`config.mk`:
```
export PLATFORM = ihp-sg13g2
export DESIGN_NAME = bisc_select_seq_gen_flat
export DESIGN_NICKNAME = d
export VERILOG_FILES = /design/src/rtl/bisc_select_seq_gen_pkg.sv /design/src/rtl/bisc_select_seq_gen_if.sv /design/src/rtl/bisc_select_seq_gen_lane.sv /design/src/rtl/bisc_select_seq_gen.sv /design/src/flat_wrapper.sv
export SDC_FILE = /design/constraint.sdc
export NUM_CORES = 1
export LEC_CHECK = 0
export BUFFER_PORTS_ARGS = -buffer_cell sg13g2_buf_2
export CORE_MARGIN = 25
export CORE_UTILIZATION = 60
export CTS_CLUSTER_DIAMETER = 200
export CTS_CLUSTER_SIZE = 4
export DETAILED_ROUTE_END_ITERATION = 10
export GPL_TIMING_DRIVEN = 0
export HOLD_SLACK_MARGIN = 0.15
export PLACE_DENSITY = 0.8
export SETUP_SLACK_MARGIN = 0.02
export SYNTH_ARGS = -nofsm -noshare
export SYNTH_HDL_FRONTEND = slang
export SYNTH_HIERARCHICAL = 1
export SYNTH_SLANG_ARGS = --single-unit
```
`constraint.sdc`:
```
create_clock -name clock -period 2.2 [get_ports clock]
set_input_delay 0.11 -clock clock [delete_from_list [all_inputs] [get_ports clock]]
set_output_delay 0.11 -clock clock [all_outputs]
set_load 0.03 [all_outputs]
```
`src/rtl/bisc_select_seq_gen_pkg.sv`:
```
// Shared types and helpers for the BISC bit-select sequence generator.
package bisc_sel_pkg;

    typedef enum logic {
        ST_IDLE = 1'b0,
        ST_RUN  = 1'b1
    } state_t;

    // Widest operand the ctz helper accepts; lanes zero-extend into it.
    localparam int CTZ_MAX_W = 32;

    // Count trailing zeros among the low w bits of v; returns w when none is set.
    function automatic int ctz(input logic [CTZ_MAX_W-1:0] v, input int w);
        int n;
        n = w;
        for (int i = CTZ_MAX_W - 1; i >= 0; i--) begin
            if (i < w && v[i]) begin
                n = i;
            end
        end
        return n;
    endfunction

    // Precision 0 would give a one-entry stream with no selector; keep p in 1..bin_len.
    function automatic int clamp_prec(input int prec, input int bin_len);
        int p;
        p = prec;
        if (p < 1) begin
            p = 1;
        end else if (p > bin_len) begin
            p = bin_len;
        end
        return p;
    endfunction

endpackage

```
`src/rtl/bisc_select_seq_gen_if.sv`:
```
// Control/stream bundle between the sequence generator and its consumer.
interface bisc_select_seq_gen_if #(
    parameter int BIN_LEN = 8,
    parameter int NUM_CH  = 4
);
    localparam int BIN_WIDTH = $clog2(BIN_LEN);
    localparam int PW        = $clog2(BIN_LEN + 1);

    logic                        start;
    logic [PW-1:0]               prec;
    logic                        enable;
    logic                        abort;
    logic                        busy;
    logic [NUM_CH*BIN_WIDTH-1:0] selector;
    logic [NUM_CH-1:0]           zero_select;
    logic                        out_valid;
    logic                        out_last;

    modport master (
        output start, prec, enable, abort,
        input  busy, selector, zero_select, out_valid, out_last
    );

    modport slave (
        input  start, prec, enable, abort,
        output busy, selector, zero_select, out_valid, out_last
    );
endinterface

```
`src/rtl/bisc_select_seq_gen_lane.sv`:
```
// One lane: maps the shared stream position (plus this lane's phase) to a bit select.
module bisc_sel_lane
    import bisc_sel_pkg::*;
#(
    parameter int BIN_LEN     = 8,
    parameter int BIN_WIDTH   = $clog2(BIN_LEN),
    parameter int PW          = $clog2(BIN_LEN + 1),
    parameter int LANE_OFFSET = 0
) (
    input  logic                 clock,
    input  logic                 reset,
    input  logic [BIN_LEN-1:0]   i_cyc,
    input  logic [PW-1:0]        i_p_q,
    input  logic                 i_load,
    output logic [BIN_WIDTH-1:0] o_selector,
    output logic                 o_zero_select
);
    localparam logic [BIN_LEN-1:0] ONES = '1;

    logic [BIN_LEN-1:0]   w_mask;
    logic [BIN_LEN-1:0]   w_lc;
    logic [BIN_LEN-1:0]   w_lc_inc;
    logic                 w_zero;
    logic [BIN_WIDTH-1:0] w_sel;
    logic [BIN_WIDTH-1:0] r_selector;
    logic                 r_zero_select;

    // Wrap the phased position into the stream length with a mask, then ruler-map it.
    always_comb begin
        w_mask   = ONES >> (PW'(BIN_LEN) - i_p_q);
        w_lc     = (i_cyc + BIN_LEN'(LANE_OFFSET)) & w_mask;
        w_lc_inc = w_lc + BIN_LEN'(1);
        w_zero   = (w_lc == w_mask);
        w_sel    = '0;
        if (!w_zero) begin
            w_sel = BIN_WIDTH'(BIN_LEN - 1 - ctz(CTZ_MAX_W'(w_lc_inc), 32'(i_p_q)));
        end
    end

    // Output registers load only on an advancing cycle and otherwise hold.
    always_ff @(posedge clock or negedge reset) begin
        if (!reset) begin
            r_selector    <= '0;
            r_zero_select <= 1'b0;
        end else if (i_load) begin
            r_selector    <= w_sel;
            r_zero_select <= w_zero;
        end
    end

    assign o_selector    = r_selector;
    assign o_zero_select = r_zero_select;
endmodule

```
`src/rtl/bisc_select_seq_gen.sv`:
```
// Ruler-sequence bit-select generator: run control, stream counter and lane array.
module bisc_select_seq_gen
    import bisc_sel_pkg::*;
#(
    parameter int BIN_LEN     = 8,
    parameter int BIN_WIDTH   = $clog2(BIN_LEN),
    parameter int NUM_CH      = 4,
    parameter int OFFSET_STEP = 1
) (
    input  logic                   clock,
    input  logic                   reset,
    bisc_select_seq_gen_if.slave   bus
);
    localparam int PW = $clog2(BIN_LEN + 1);
    localparam logic [BIN_LEN-1:0] ONES = '1;

    state_t                      r_state;
    state_t                      w_state_nxt;
    logic [BIN_LEN-1:0]          r_cyc;
    logic [PW-1:0]               r_p_q;
    logic                        r_out_valid;
    logic                        r_out_last;
    logic [BIN_LEN-1:0]          w_mask;
    logic                        w_at_last;
    logic                        w_load;
    logic                        w_accept;
    logic [NUM_CH*BIN_WIDTH-1:0] w_selector;
    logic [NUM_CH-1:0]           w_zero_select;

    assign w_mask    = ONES >> (PW'(BIN_LEN) - r_p_q);
    assign w_at_last = (r_cyc == w_mask);

    // Next state and advance strobe; abort outranks both enable and completion.
    always_comb begin
        w_state_nxt = r_state;
        w_load      = 1'b0;
        w_accept    = 1'b0;
        case (r_state)
            ST_IDLE: begin
                if (bus.start) begin
                    w_accept    = 1'b1;
                    w_state_nxt = ST_RUN;
                end
            end
            ST_RUN: begin
                if (bus.abort) begin
                    w_state_nxt = ST_IDLE;
                end else if (bus.enable) begin
                    w_load = 1'b1;
                    if (w_at_last) begin
                        w_state_nxt = ST_IDLE;
                    end
                end
            end
            default: w_state_nxt = ST_IDLE;
        endcase
    end

    // State, stream counter, latched precision and stream framing flags.
    always_ff @(posedge clock or negedge reset) begin
        if (!reset) begin
            r_state     <= ST_IDLE;
            r_cyc       <= '0;
            r_p_q       <= PW'(1);
            r_out_valid <= 1'b0;
            r_out_last  <= 1'b0;
        end else begin
            r_state     <= w_state_nxt;
            r_out_valid <= w_load;
            r_out_last  <= w_load && w_at_last;
            if (w_accept) begin
                r_cyc <= '0;
                r_p_q <= PW'(clamp_prec(32'(bus.prec), BIN_LEN));
            end else if (w_load) begin
                r_cyc <= r_cyc + BIN_LEN'(1);
            end
        end
    end

    for (genvar l = 0; l < NUM_CH; l++) begin : g_lane
        bisc_sel_lane #(
            .BIN_LEN     (BIN_LEN),
            .BIN_WIDTH   (BIN_WIDTH),
            .PW          (PW),
            .LANE_OFFSET (l * OFFSET_STEP)
        ) u_lane (
            .clock         (clock),
            .reset         (reset),
            .i_cyc         (r_cyc),
            .i_p_q         (r_p_q),
            .i_load        (w_load),
            .o_selector    (w_selector[l*BIN_WIDTH +: BIN_WIDTH]),
            .o_zero_select (w_zero_select[l])
        );
    end

    assign bus.busy        = (r_state == ST_RUN);
    assign bus.selector    = w_selector;
    assign bus.zero_select = w_zero_select;
    assign bus.out_valid   = r_out_valid;
    assign bus.out_last    = r_out_last;
endmodule

```
`src/flat_wrapper.sv`:
```
// flat-port wrapper written by rule: the top's interface ports become plain ports
module bisc_select_seq_gen_flat import bisc_sel_pkg::*;
#(
    parameter int BIN_LEN     = 8,
    parameter int BIN_WIDTH   = $clog2(BIN_LEN),
    parameter int NUM_CH      = 4,
    parameter int OFFSET_STEP = 1
)
  (clock, reset, bus_start, bus_prec, bus_enable, bus_abort, bus_busy, bus_selector, bus_zero_select, bus_out_valid, bus_out_last);
  bisc_select_seq_gen_if #(.BIN_LEN(BIN_LEN), .NUM_CH(NUM_CH)) bus_i ();
  input  logic clock;
  input  logic reset;
  input wire logic [$bits(bus_i.start)-1:0] bus_start;
  input wire logic [$bits(bus_i.prec)-1:0] bus_prec;
  input wire logic [$bits(bus_i.enable)-1:0] bus_enable;
  input wire logic [$bits(bus_i.abort)-1:0] bus_abort;
  output wire logic [$bits(bus_i.busy)-1:0] bus_busy;
  output wire logic [$bits(bus_i.selector)-1:0] bus_selector;
  output wire logic [$bits(bus_i.zero_select)-1:0] bus_zero_select;
  output wire logic [$bits(bus_i.out_valid)-1:0] bus_out_valid;
  output wire logic [$bits(bus_i.out_last)-1:0] bus_out_last;
  assign bus_i.start = bus_start;
  assign bus_i.prec = bus_prec;
  assign bus_i.enable = bus_enable;
  assign bus_i.abort = bus_abort;
  assign bus_busy = bus_i.busy;
  assign bus_selector = bus_i.selector;
  assign bus_zero_select = bus_i.zero_select;
  assign bus_out_valid = bus_i.out_valid;
  assign bus_out_last = bus_i.out_last;
  bisc_select_seq_gen #(.BIN_LEN(BIN_LEN), .BIN_WIDTH(BIN_WIDTH), .NUM_CH(NUM_CH), .OFFSET_STEP(OFFSET_STEP)) u_core (.clock(clock), .reset(reset), .bus(bus_i));
endmodule
```
==> flow_summary.json, run 1 <==
{
  "cts.clk_slew.worst_paths_ps": 40,
  "irDropWorstVdd_mv": 8.14,
  "clk_latency_ps": 230,
  "pwr-share-comb_pct": 64.3,
  "drive_gt1_share_pct": 14.7,
  "reg2reg_to": "u_core/g_lane[1].u_lane/o_selector[1]",
  "die_area_um2": 24900,
  "cpMaxStageDelayCell": "nor3_2",
  "io_pins": 28,
  "cts.sinks": 31,
  "routedWlPerCell_um": 23.6,
  "setup.worst_path.start_class": "flip-flop",
  "max_freq_ghz": 0.483,
  "grt_pass1_vias": 4228,
  "cts-root-buf": "buf_4",
  "crit-reg2reg-launch": "u_core/r_p_q[0]",
  "cts_buffers": 9,
  "crit_start": "u_core/r_p_q[0]",
  "die_w_um": 158,
  "switching_share_pct": 41.3,
  "ff_latch_area_um2": 1520,
  "leakagePower_nw": 256,
  "cp_slowest_stage_delay_ps": 240,
  "synth_nets": 558,
  "timing.critical_path.mode_cell": "buf_4",
  "die_h_um": 158,
  "post-route-util_pct": 70.9,
  "path_max_fanout": 8,
  "rows": 28,
  "finalSetupViolations": 0,
  "hp-class": "in -> reg",
  "crit_arrival_ps": 2170,
  "nets": 678,
  "p_switching_mw": 1.60,
  "taps": 0,
  "drtAntennaViolNets": 0,
  "portBuffers": 27,
  "multi_input_area_um2": 4760,
  "cts.path.max_buffers": 2,
  "synth_top_area_cell": "dfrbpq_1",
  "power.density_nw_per_um2": 484,
  "worstSetupEndpointType": "flip-flop",
  "reg2reg_slack_ps": 130,
  "yosysWarnings": 8,
  "dpl.hpwl_mm": 11.9,
  "maxSlewHeadroom_pct": 88.4,
  "synth_seq_area_share_pct": 21.8,
  "ys_top_cells_by_area": "dfrbpq_1 (22%), o21ai_1 (6.4%), nor2_1 (6.1%)",
  "ys_ff_latch": 31,
  "grt-ovfl-total": 0,
  "grt_usage_pct": 8.84,
  "synth_top_flop_cell": "dfrbpq_1",
  "grt_max_degree": 9,
  "grt_antenna_before_repair": 0,
  "finalCritPeriodShare_pct": 94.1,
  "crit_required_ps": 2300,
  "setup_tns_ps": 0,
  "critPathCapture": "u_core/g_lane[1].u_lane/o_selector[1]",
  "final_common_cell": "buf_1",
  "syn_inst": 549,
  "post-route-drc-count": 0,
  "cp_cell_sequence": "buf_2 -> buf_4 -> inv_2 -> buf_4 -> buf_16 -> buf_1 -> nor3_2 -> a22oi_1 -> nor4_2 -> or3_1 -> nand3_1 -> a221oi_1 -> o21ai_1",
  "critPathKind": "reg -> reg",
  "ff2ff_path_depth": 13,
  "min-delay-start": "bus_start",
  "drtPass1Iterations": 5,
  "routed-via-count": 4480,
  "power_frac_seq_pct": 28.0,
  "final_max_slew_viol_count": 0,
  "period_minus_slack_ps": 2070,
  "rsz0062_at_grt": "no",
  "antenna_cells": 0,
  "ctsHtreeMaxLevel": 3,
  "hold_violations": 0,
  "syn_area_um2": 6950,
  "fillers": 560,
  "core-area_um2": 11300,
  "grt_pass1_wl_mm": 25.7,
  "synth.avg_cell_area_um2": 12.7,
  "area_growth_pct": 15.4,
  "fanout_violations": 0,
  "start_util_pct": 61.4,
  "cap_viol_max_count": 0,
  "worst_pin_slew_ps": 291,
  "finalClockSkew_ps": 7.11,
  "power_frac_clock_pct": 7.7,
  "holdWs_ps": 204,
  "ys_types": 40,
  "status": "finished clean",
  "mostFrequentLayoutCells": "buf_1 (73), nor2_1 (58), o21ai_1 (49)",
  "routed_wl_mm": 15.8,
  "post_drt_via_cell_ratio": 6.71,
  "tritoncts": "built",
  "gp_congestion": 0.446,
  "first_iter_violations": 390,
  "synth_top_area_share_pct": 21.8,
  "internal_power_mw": 2.28
}
==> what timing repair did <==
action,in CTS,in global routing
hold endpoints to repair,5,0
gates resized for setup,6,4
setup buffers,6,0
setup endpoints to repair,6,4
pin swaps,2,4
hold buffers,6,0
==> power by group through the flow <==
stage / combinational (mW) / clock [mW] / sequential, mW
6_report: 2.50 / 0.298 / 1.09
5_1_grt: 2.71 / 0.333 / 1.11
4_1_cts: 2.42 / 0.310 / 1.09
3_5_place_dp: 2.37 / 0 / 1.10
3_3_place_gp: 2.07 / 0 / 1.24
2_1_floorplan: 1.56 / 0 / 1.32
==> critical path, delay by kind of cell (launching register included) <==
kind                   cells  cell delay [ps]
and+or+nand+nor            4              710
buffers and inverters      6              600
AOI/OAI and AO/OA          3              450
DFF                        1              200
==> Yosys cell counts, types with 6 or more instances <==
cell type	number
a21o_1	17
a21oi_1	34
a221oi_1	15
a22oi_1	22
and2_1	18
and4_1	7
buf_8	10
dfrbpq_1	31
inv_1	38
mux2_1	7
mux2_2	6
nand2_1	37
nand2b_1	18
nand3_1	29
nand3b_1	10
nand4_1	12
nor2_1	58
nor2b_1	18
nor3_1	11
o21ai_1	49
or2_1	12
xnor2_1	23
xor2_1	13
==> flip-flops by register name (all words and copies together), names as in the netlist <==
| signal | flops |
|---|---|
| u_core/r_p_q | 4 |
| u_core/g_lane.u_lane/o_selector | 12 |
| u_core/bus.busy | 1 |
| u_core/bus.out_valid | 1 |
| u_core/g_lane.u_lane/o_zero_select | 4 |
| u_core/r_cyc | 8 |
| u_core/bus.out_last | 1 |
==> layer usage <==
| metal | routed length (µm) | global-route usage [%] | vias up |
|---|---|---|---|
| Metal4 | 1340 | 0.298 | 9 |
| Metal1 | - | - | 2201 |
| Metal2 | 7830 | 23.7 | 2032 |
| Metal3 | 6530 | 12.7 | 238 |
| Metal5 | 64 | 0 | - |
==> stage by stage <==
stage          worst slack, ps  cell area (µm²)  total power, mW  instances
6_report                   130             8030             3.88        668
5_1_grt                   22.7             8030             4.15        668
4_1_cts                   54.7             8010             3.82        668
3_3_place_gp             -4.39             7200             3.31        576
2_1_floorplan              363             6950             2.88        549
3_5_place_dp              -331             7710             3.47        647
==> logic make-up (layout without fill, tap and decap cells) <==
family,count (synthesis),count (layout),synth area share (%)
DFF,31,31,21.8
buffers and inverters,60,179,9.68
AOI/OAI and AO/OA,141,141,21.3
and+or+nand+nor,268,268,36.1
xor gates and xnor gates,36,36,7.51
muxes,13,13,3.55
==> worst min path at each step <==
stage                                            endpoint  slack [ps]  cells past startpoint
floorplan                                 u_core/bus.busy         210                      0
detailed placement  u_core/g_lane[3].u_lane/o_zero_select         290                      2
global route                              u_core/r_cyc[2]         180                      4
global placement    u_core/g_lane[1].u_lane/o_zero_select         290                      2
CTS                                       u_core/r_cyc[2]         190                      4
finish                                    u_core/bus.busy         200                      5
==> layout make-up <==
class	count	area share [%]
multi-input cells	458	59.3
clock buffers	9	1.63
repair buffers	109	11.6
flip-flops and latches	31	18.9
clock inverters	1	0.0678
plain buffers	22	5.81
inverters	38	2.60
(Power assumes the default switching activity.)
==> run 2: changes to the inputs <==
- PLACE_DENSITY: 0.8 -> 0.82
- SYNTH_HIERARCHICAL: 1 -> not set
==> run 2 against run 1 <==
Against the previous run:
- the run now ends with negative setup slack unresolved
- critical path depth rose by 5
- utilization rose by 7.1 points
- synthesized cell count fell by 27%
- wire length fell by 5.1%
- fmax fell by 15%
- register-to-register slack got worse by 370 ps
- combinational power fell by 44%
- largest cell class unchanged
- largest power group unchanged
- highest routed layer unchanged
==> flow_summary.json, run 2 <==
{
  "irDropWorstVdd_mv": 3.99,
  "yosysWarnings": 1,
  "cts-root-buf": "buf_4",
  "syn_area_um2": 5150,
  "portBuffers": 27,
  "hold_violations": 0,
  "metal2Wirelength_mm": 6.54,
  "cts_buffers": 9,
  "ctsHtreeMaxLevel": 3,
  "nets": 540,
  "largest_reg_flops": 12,
  "hp-class": "in -> reg",
  "crit-reg2reg-launch": "u_core.r_p_q[1]",
  "power_mw": 2.76,
  "synth_top_area_cell": "dfrbpq_1",
  "wl_metal4_mm": 2.13,
  "drtPass1Iterations": 5,
  "finalCritPeriodShare_pct": 111,
  "worstSetupEndpointType": "flip-flop",
  "grt_pass1_wl_mm": 22.3,
  "cp_slowest_stage_delay_ps": 210,
  "dpl_cell_area_um2": 5560,
  "reg2reg_slack_ps": -240,
  "critPathKind": "reg -> reg",
  "fanout_violations": 0,
  "dp_cells": 453,
  "timing.critical_path.mode_cell": "a221oi_1",
  "routed_wl_mm": 15.0,
  "leakagePower_nw": 166,
  "setup.worst_path.start_class": "flip-flop",
  "period_minus_slack_ps": 2440,
  "synth_top_flop_cell": "dfrbpq_1",
  "cap_viol_max_count": 0,
  "die_h_um": 143,
  "syn_inst": 403,
  "setup_slack_ps": -236,
  "rsz0062_at_grt": "yes",
  "taps": 0,
  "io_pins": 28,
  "fillers": 343,
  "start_util_pct": 61.6,
  "grt_pass1_vias": 3412,
  "drtAntennaViolNets": 0,
  "rows": 24,
  "final_area_um2": 6520,
  "clk_latency_ps": 230,
  "cpMaxStageDelayCell": "a221oi_1",
  "crit_start": "u_core.r_p_q[1]",
  "power.density_nw_per_um2": 424,
  "post-route-drc-count": 0,
  "cts.sinks": 31,
  "tritoncts": "built",
  "synth.most_common_cell": "o21ai_1",
  "worst_pin_slew_ps": 363,
  "final_common_cell": "buf_1",
  "crit_arrival_ps": 2540,
  "grt-ovfl-total": 0,
  "synth_top_area_share_pct": 29.5,
  "cts.clk_slew.worst_paths_ps": 40,
  "gp_congestion": 0.523,
  "violations": "negative setup slack",
  "ys_ff_latch": 31,
  "grt_antenna_before_repair": 0,
  "die_area_um2": 20300,
  "holdWs_ps": 189,
  "first_iter_violations": 513,
  "routed-via-count": 3740,
  "synth_seq_area_share_pct": 29.5,
  "finalNonFillerCells": 530,
  "mostFrequentLayoutCells": "buf_1 (98), o21ai_1 (48), nand2_1 (44)",
  "wl_metal3_mm": 6.21,
  "synth_nets": 412,
  "final_max_slew_viol_count": 0,
  "drive_gt1_share_pct": 16.2,
  "post_drt_via_cell_ratio": 7.06,
  "cts.path.max_buffers": 2,
  "grt_usage_pct": 9.75,
  "antenna_cells": 0,
  "finalClockSkew_ps": 12.3,
  "area_growth_pct": 26.6,
  "top_usage_layer": "Metal2",
  "routedWlPerCell_um": 28.2,
  "groute.layer.metal2.usage_pct": 24.6,
  "cp_cell_sequence": "buf_8 -> buf_16 -> nand3b_1 -> buf_2 -> buf_8 -> nand4_1 -> a221oi_1 -> buf_1 -> nor2_2 -> buf_1 -> or4_1 -> buf_2 -> nor4_1 -> a221oi_1 -> a221oi_1 -> o21ai_1 -> and2_1 -> a21o_1",
  "grt_util_metal4_pct": 0.839,
  "min-delay-start": "bus_enable",
  "crit_required_ps": 2310,
  "core-area_um2": 8360,
  "ys_top_cells_by_area": "dfrbpq_1 (29%), o21ai_1 (8.5%), nand2_1 (6.5%)",
  "synth.avg_cell_area_um2": 12.8,
  "use_metal3_pct": 14.8,
  "max_freq_ghz": 0.411,
  "dpl.hpwl_mm": 9.96,
  "ys_types": 33,
  "post-route-util_pct": 78.0,
  "grt_max_degree": 9,
  "path_max_fanout": 8,
  "finalSetupViolations": 8,
  "maxSlewHeadroom_pct": 85.5,
  "die_w_um": 143,
  "ys_top_cells_by_count": "o21ai_1 (48), nand2_1 (46), nor2_1 (37), dfrbpq_1 (31), buf_1 (30)",
  "status": "finished with violations"
}
run 2: changes by cell type in the layout (fill, tap and decap cells not counted), moves of 10 or more:
cell      change
and2_1       -10
nand2b_1     -12
a22oi_1      -12
nor2_1       -22
nand3_1      -12
buf_1        +25
inv_1        -24
run 2: path summary, 6_finish.rpt:
path | end | depth (start not counted)
max in group asynchronous | u_core.bus.busy | 3
max | u_core.g_lane[2].u_lane.o_selector[1] | 18
min | u_core.bus.out_last | 5
min reg2reg | u_core.g_lane[0].u_lane.o_zero_select | 2
min in group asynchronous | u_core.g_lane[2].u_lane.o_selector[0] | 2
max reg2reg | u_core.g_lane[2].u_lane.o_selector[1] | 18
run 2: cell type report:
type                            instances  area [µm²]  share of cell area, %
Multi-Input combinational cell        316        3240                   49.7
Sequential cell                        31        1530                   23.4
Timing Repair Buffer                  124        1210                   18.5
Buffer                                 34         327                   5.01
Clock buffer                            9         131                   2.00
Inverter                               15        85.3                   1.31
Clock inverter                          1        5.44                 0.0835
run 2: per-stage QoR:
step           worst slack (ps)  setup TNS (ps)
2_1_floorplan              26.6               0
3_3_place_gp               -328           -1230
3_5_place_dp               -589           -3290
4_1_cts                   -13.3           -13.3
5_1_grt                    -376           -2370
6_report                   -236           -1460
run 2: layer usage:
layer | part of all wire [%] | vias to the layer above
Metal5 | 0.59 | -
Metal4 | 14 | 15
Metal3 | 41 | 362
Metal2 | 44 | 1683
Metal1 | - | 1680
run 2: cell families after synthesis:
group / count (synthesis) / share of synthesized area, %
flip-flops: 31 / 29.5
AO/OA/AOI/OAI: 110 / 21.9
buffers and inverters: 56 / 8.56
AND/OR/NAND/NOR: 173 / 29.9
XOR/XNOR: 21 / 5.92
multiplexers: 12 / 4.23
run 2: power breakdown:
part	total, mW	switching, mW	internal [mW]
Combinational	1.41	0.838	0.574
Clock	0.297	0.146	0.151
Sequential	1.05	0.0629	0.989
run 2: worst max-delay path, delay by kind of cell (launching register included):
kind                   cells  cell delay, ps
flip-flops                 1             200
buffers and inverters      7             680
AND/OR/NAND/NOR            6             730
AO/OA/AOI/OAI              5             700
run 2: timing repair:
action                                 in CTS  in global routing
gates resized for setup                    43                  7
setup buffers                              46                 27
endpoints found under the hold margin       6                  1
pin swaps                                  16                 23
setup endpoints to repair                   8                  8
hold buffers                                4                  1
==> run 3: changes to the inputs <==
- RECOVER_POWER: not set -> 50
==> run 3 against run 2 <==
Against the previous run:
- the flow still finishes with violations (negative setup slack)
- worst hold slack better by 1.4 ps
- sequential share of layout area about the same
- first-iteration DRC count is 2.3% higher
- final cell count did not move
- setup slack improved by 5.2 ps
- sequential power about the same
- final area down 0.17%
- largest power group unchanged
==> flow_summary.json, run 3 (same netlist as run 2, synthesis figures left out) <==
{
  "cp_slowest_stage_delay_ps": 210,
  "cp_top_family": "simple AND/OR/NAND/NOR gates",
  "cts.sinks": 31,
  "cap_viol_max_count": 0,
  "worstSetupEndpointType": "flip-flop",
  "portBuffers": 27,
  "finalSetupViolations": 8,
  "finalNonFillerCells": 530,
  "grt_antenna_before_repair": 0,
  "core-area_um2": 8360,
  "path_max_fanout": 8,
  "period_minus_slack_ps": 2430,
  "post_drt_via_cell_ratio": 7.02,
  "cp_cell_sequence": "buf_8 -> buf_16 -> nand3b_1 -> buf_2 -> buf_8 -> nand4_1 -> a221oi_1 -> buf_1 -> nor2_2 -> buf_1 -> or4_1 -> buf_2 -> nor4_1 -> a221oi_1 -> a221oi_1 -> o21ai_1 -> and2_1 -> a21o_1",
  "cts_buffers": 9,
  "crit_arrival_ps": 2540,
  "die_h_um": 143,
  "rows": 24,
  "dp_cells": 453,
  "irDropWorstVdd_mv": 4.00,
  "crit_required_ps": 2310,
  "grt_pass1_vias": 3412,
  "routedWlPerCell_um": 28.2,
  "io_pins": 28,
  "grt_usage_pct": 9.75,
  "grt_pass1_wl_mm": 22.3,
  "power_frac_seq_pct": 38.2,
  "violations": "negative setup slack",
  "power.density_nw_per_um2": 423,
  "setup.worst_path.start_class": "flip-flop",
  "nets": 540,
  "reg2reg_to": "u_core.g_lane[2].u_lane.o_selector[1]",
  "holdPathEnd": "u_core.bus.out_last",
  "internal_power_mw": 1.71,
  "max_freq_ghz": 0.411,
  "wl_metal4_mm": 2.03,
  "timing.critical_path.mode_cell": "a221oi_1",
  "largest_reg_flops": 12,
  "switching_share_pct": 38.0,
  "cts.path.max_buffers": 2,
  "wl_metal3_mm": 6.22,
  "setup_slack_ps": -231,
  "setup_tns_ps": -1500,
  "holdWs_ps": 190,
  "crit-reg2reg-launch": "u_core.r_p_q[1]",
  "drtPass1Iterations": 5,
  "reg2reg_slack_ps": -230,
  "ff2ff_path_depth": 18,
  "maxSlewHeadroom_pct": 86.3,
  "antenna_cells": 0,
  "metal2Wirelength_mm": 6.60,
  "post-route-drc-count": 0,
  "p_switching_mw": 1.05,
  "gp_congestion": 0.523,
  "first_iter_violations": 525,
  "critPathKind": "reg -> reg",
  "taps": 0,
  "start_util_pct": 61.6,
  "cpMaxStageDelayCell": "a221oi_1",
  "worst_pin_slew_ps": 345,
  "fillers": 347,
  "finalClockSkew_ps": 11.6,
  "routed_wl_mm": 14.9,
  "tritoncts": "built",
  "power_frac_clock_pct": 10.8,
  "min_path_cells": 5,
  "ctsHtreeMaxLevel": 3,
  "drive_gt1_share_pct": 15.1,
  "hold_violations": 0,
  "finalCritPeriodShare_pct": 110,
  "die_area_um2": 20300,
  "drtAntennaViolNets": 0,
  "final_max_slew_viol_count": 0,
  "cts.clk_slew.worst_paths_ps": 40,
  "area_growth_pct": 26.4,
  "crit_buf_inv": 7,
  "dpl.hpwl_mm": 9.96,
  "min-delay-start": "bus_enable",
  "fanout_violations": 0,
  "pwr-share-comb_pct": 51.1,
  "grt_max_degree": 9,
  "rsz0062_at_grt": "yes",
  "die_w_um": 143,
  "hp-class": "in -> reg",
  "grt-ovfl-total": 0,
  "routed-via-count": 3722,
  "mostFrequentLayoutCells": "buf_1 (104), o21ai_1 (48), nand2_1 (44)",
  "leakagePower_nw": 166,
  "status": "finished with violations",
  "final_common_cell": "buf_1",
  "cts-root-buf": "buf_4",
  "clk_latency_ps": 230,
  "power_mw": 2.75
}
[run 3: timing repair]
action	CTS	global route
hold buffers	4	1
endpoints found under the setup margin	8	8
resized for setup	43	7
hold endpoints to repair	6	1
setup buffers	46	27
pin swaps	16	23
[run 3: layout make-up]
class                   count  area (µm²)  area share [%]
plain buffers              34         327            5.02
multi-input cells         316        3240            49.8
flip-flops and latches     31        1530            23.4
repair buffers            124        1200            18.4
clock inverters             1        5.44          0.0836
inverters                  15        85.3            1.31
clock buffers               9         131            2.01
[run 3: how the worst max path moves through the flow]
| stage | start | to | slack (ps) | cells past startpoint |
|---|---|---|---|---|
| after global routing | u_core.r_p_q[1] | u_core.g_lane[3].u_lane.o_selector[0] | -380 | 18 |
| after CTS | u_core.r_p_q[2] | u_core.g_lane[3].u_lane.o_selector[1] | -10 | 18 |
| after floorplan | u_core.r_p_q[2] | u_core.g_lane[2].u_lane.o_selector[1] | 30 | 13 |
| after global placement | u_core.r_p_q[3] | u_core.g_lane[3].u_lane.o_selector[1] | -330 | 13 |
| after detailed placement | u_core.r_p_q[0] | u_core.g_lane[3].u_lane.o_selector[1] | -590 | 16 |
| final | u_core.r_p_q[1] | u_core.g_lane[2].u_lane.o_selector[1] | -230 | 18 |
[run 3: per-layer routing]
layer | part of all wire (%) | global-route usage (%) | vias to the layer above
Metal1 | - | - | 1679
Metal2 | 44 | 24.6 | 1683
Metal3 | 42 | 14.8 | 347
Metal4 | 14 | 0.839 | 13
Metal5 | 0.47 | 0 | -
[run 3: power by group through the flow]
| stage | combinational (mW) | clock (mW) | sequential (mW) |
|---|---|---|---|
| detailed placement | 1.18 | 0 | 1.04 |
| global placement | 1.13 | 0 | 1.04 |
| CTS | 1.34 | 0.297 | 1.04 |
| floorplan | 0.708 | 0 | 1.13 |
| global route | 1.51 | 0.325 | 1.07 |
| finish | 1.41 | 0.296 | 1.05 |
[run 3: worst min-delay path, cell delays in order]
cell and delay, ps:
buf_2 70, o21ai_1 50, a221oi_1 40, nand4_1 70
nor3_1 40
[run 3: through the flow]
| step | util, % | setup slack [ps] | instance area [µm²] |
|---|---|---|---|
| finish | 77.8 | -231 | 6510 |
| global route | 77.8 | -376 | 6510 |
| CTS | 75.4 | -13.3 | 6300 |
| detailed placement | 66.5 | -589 | 5560 |
| global placement | 64.5 | -328 | 5390 |
| floorplan | - | 26.6 | 5150 |
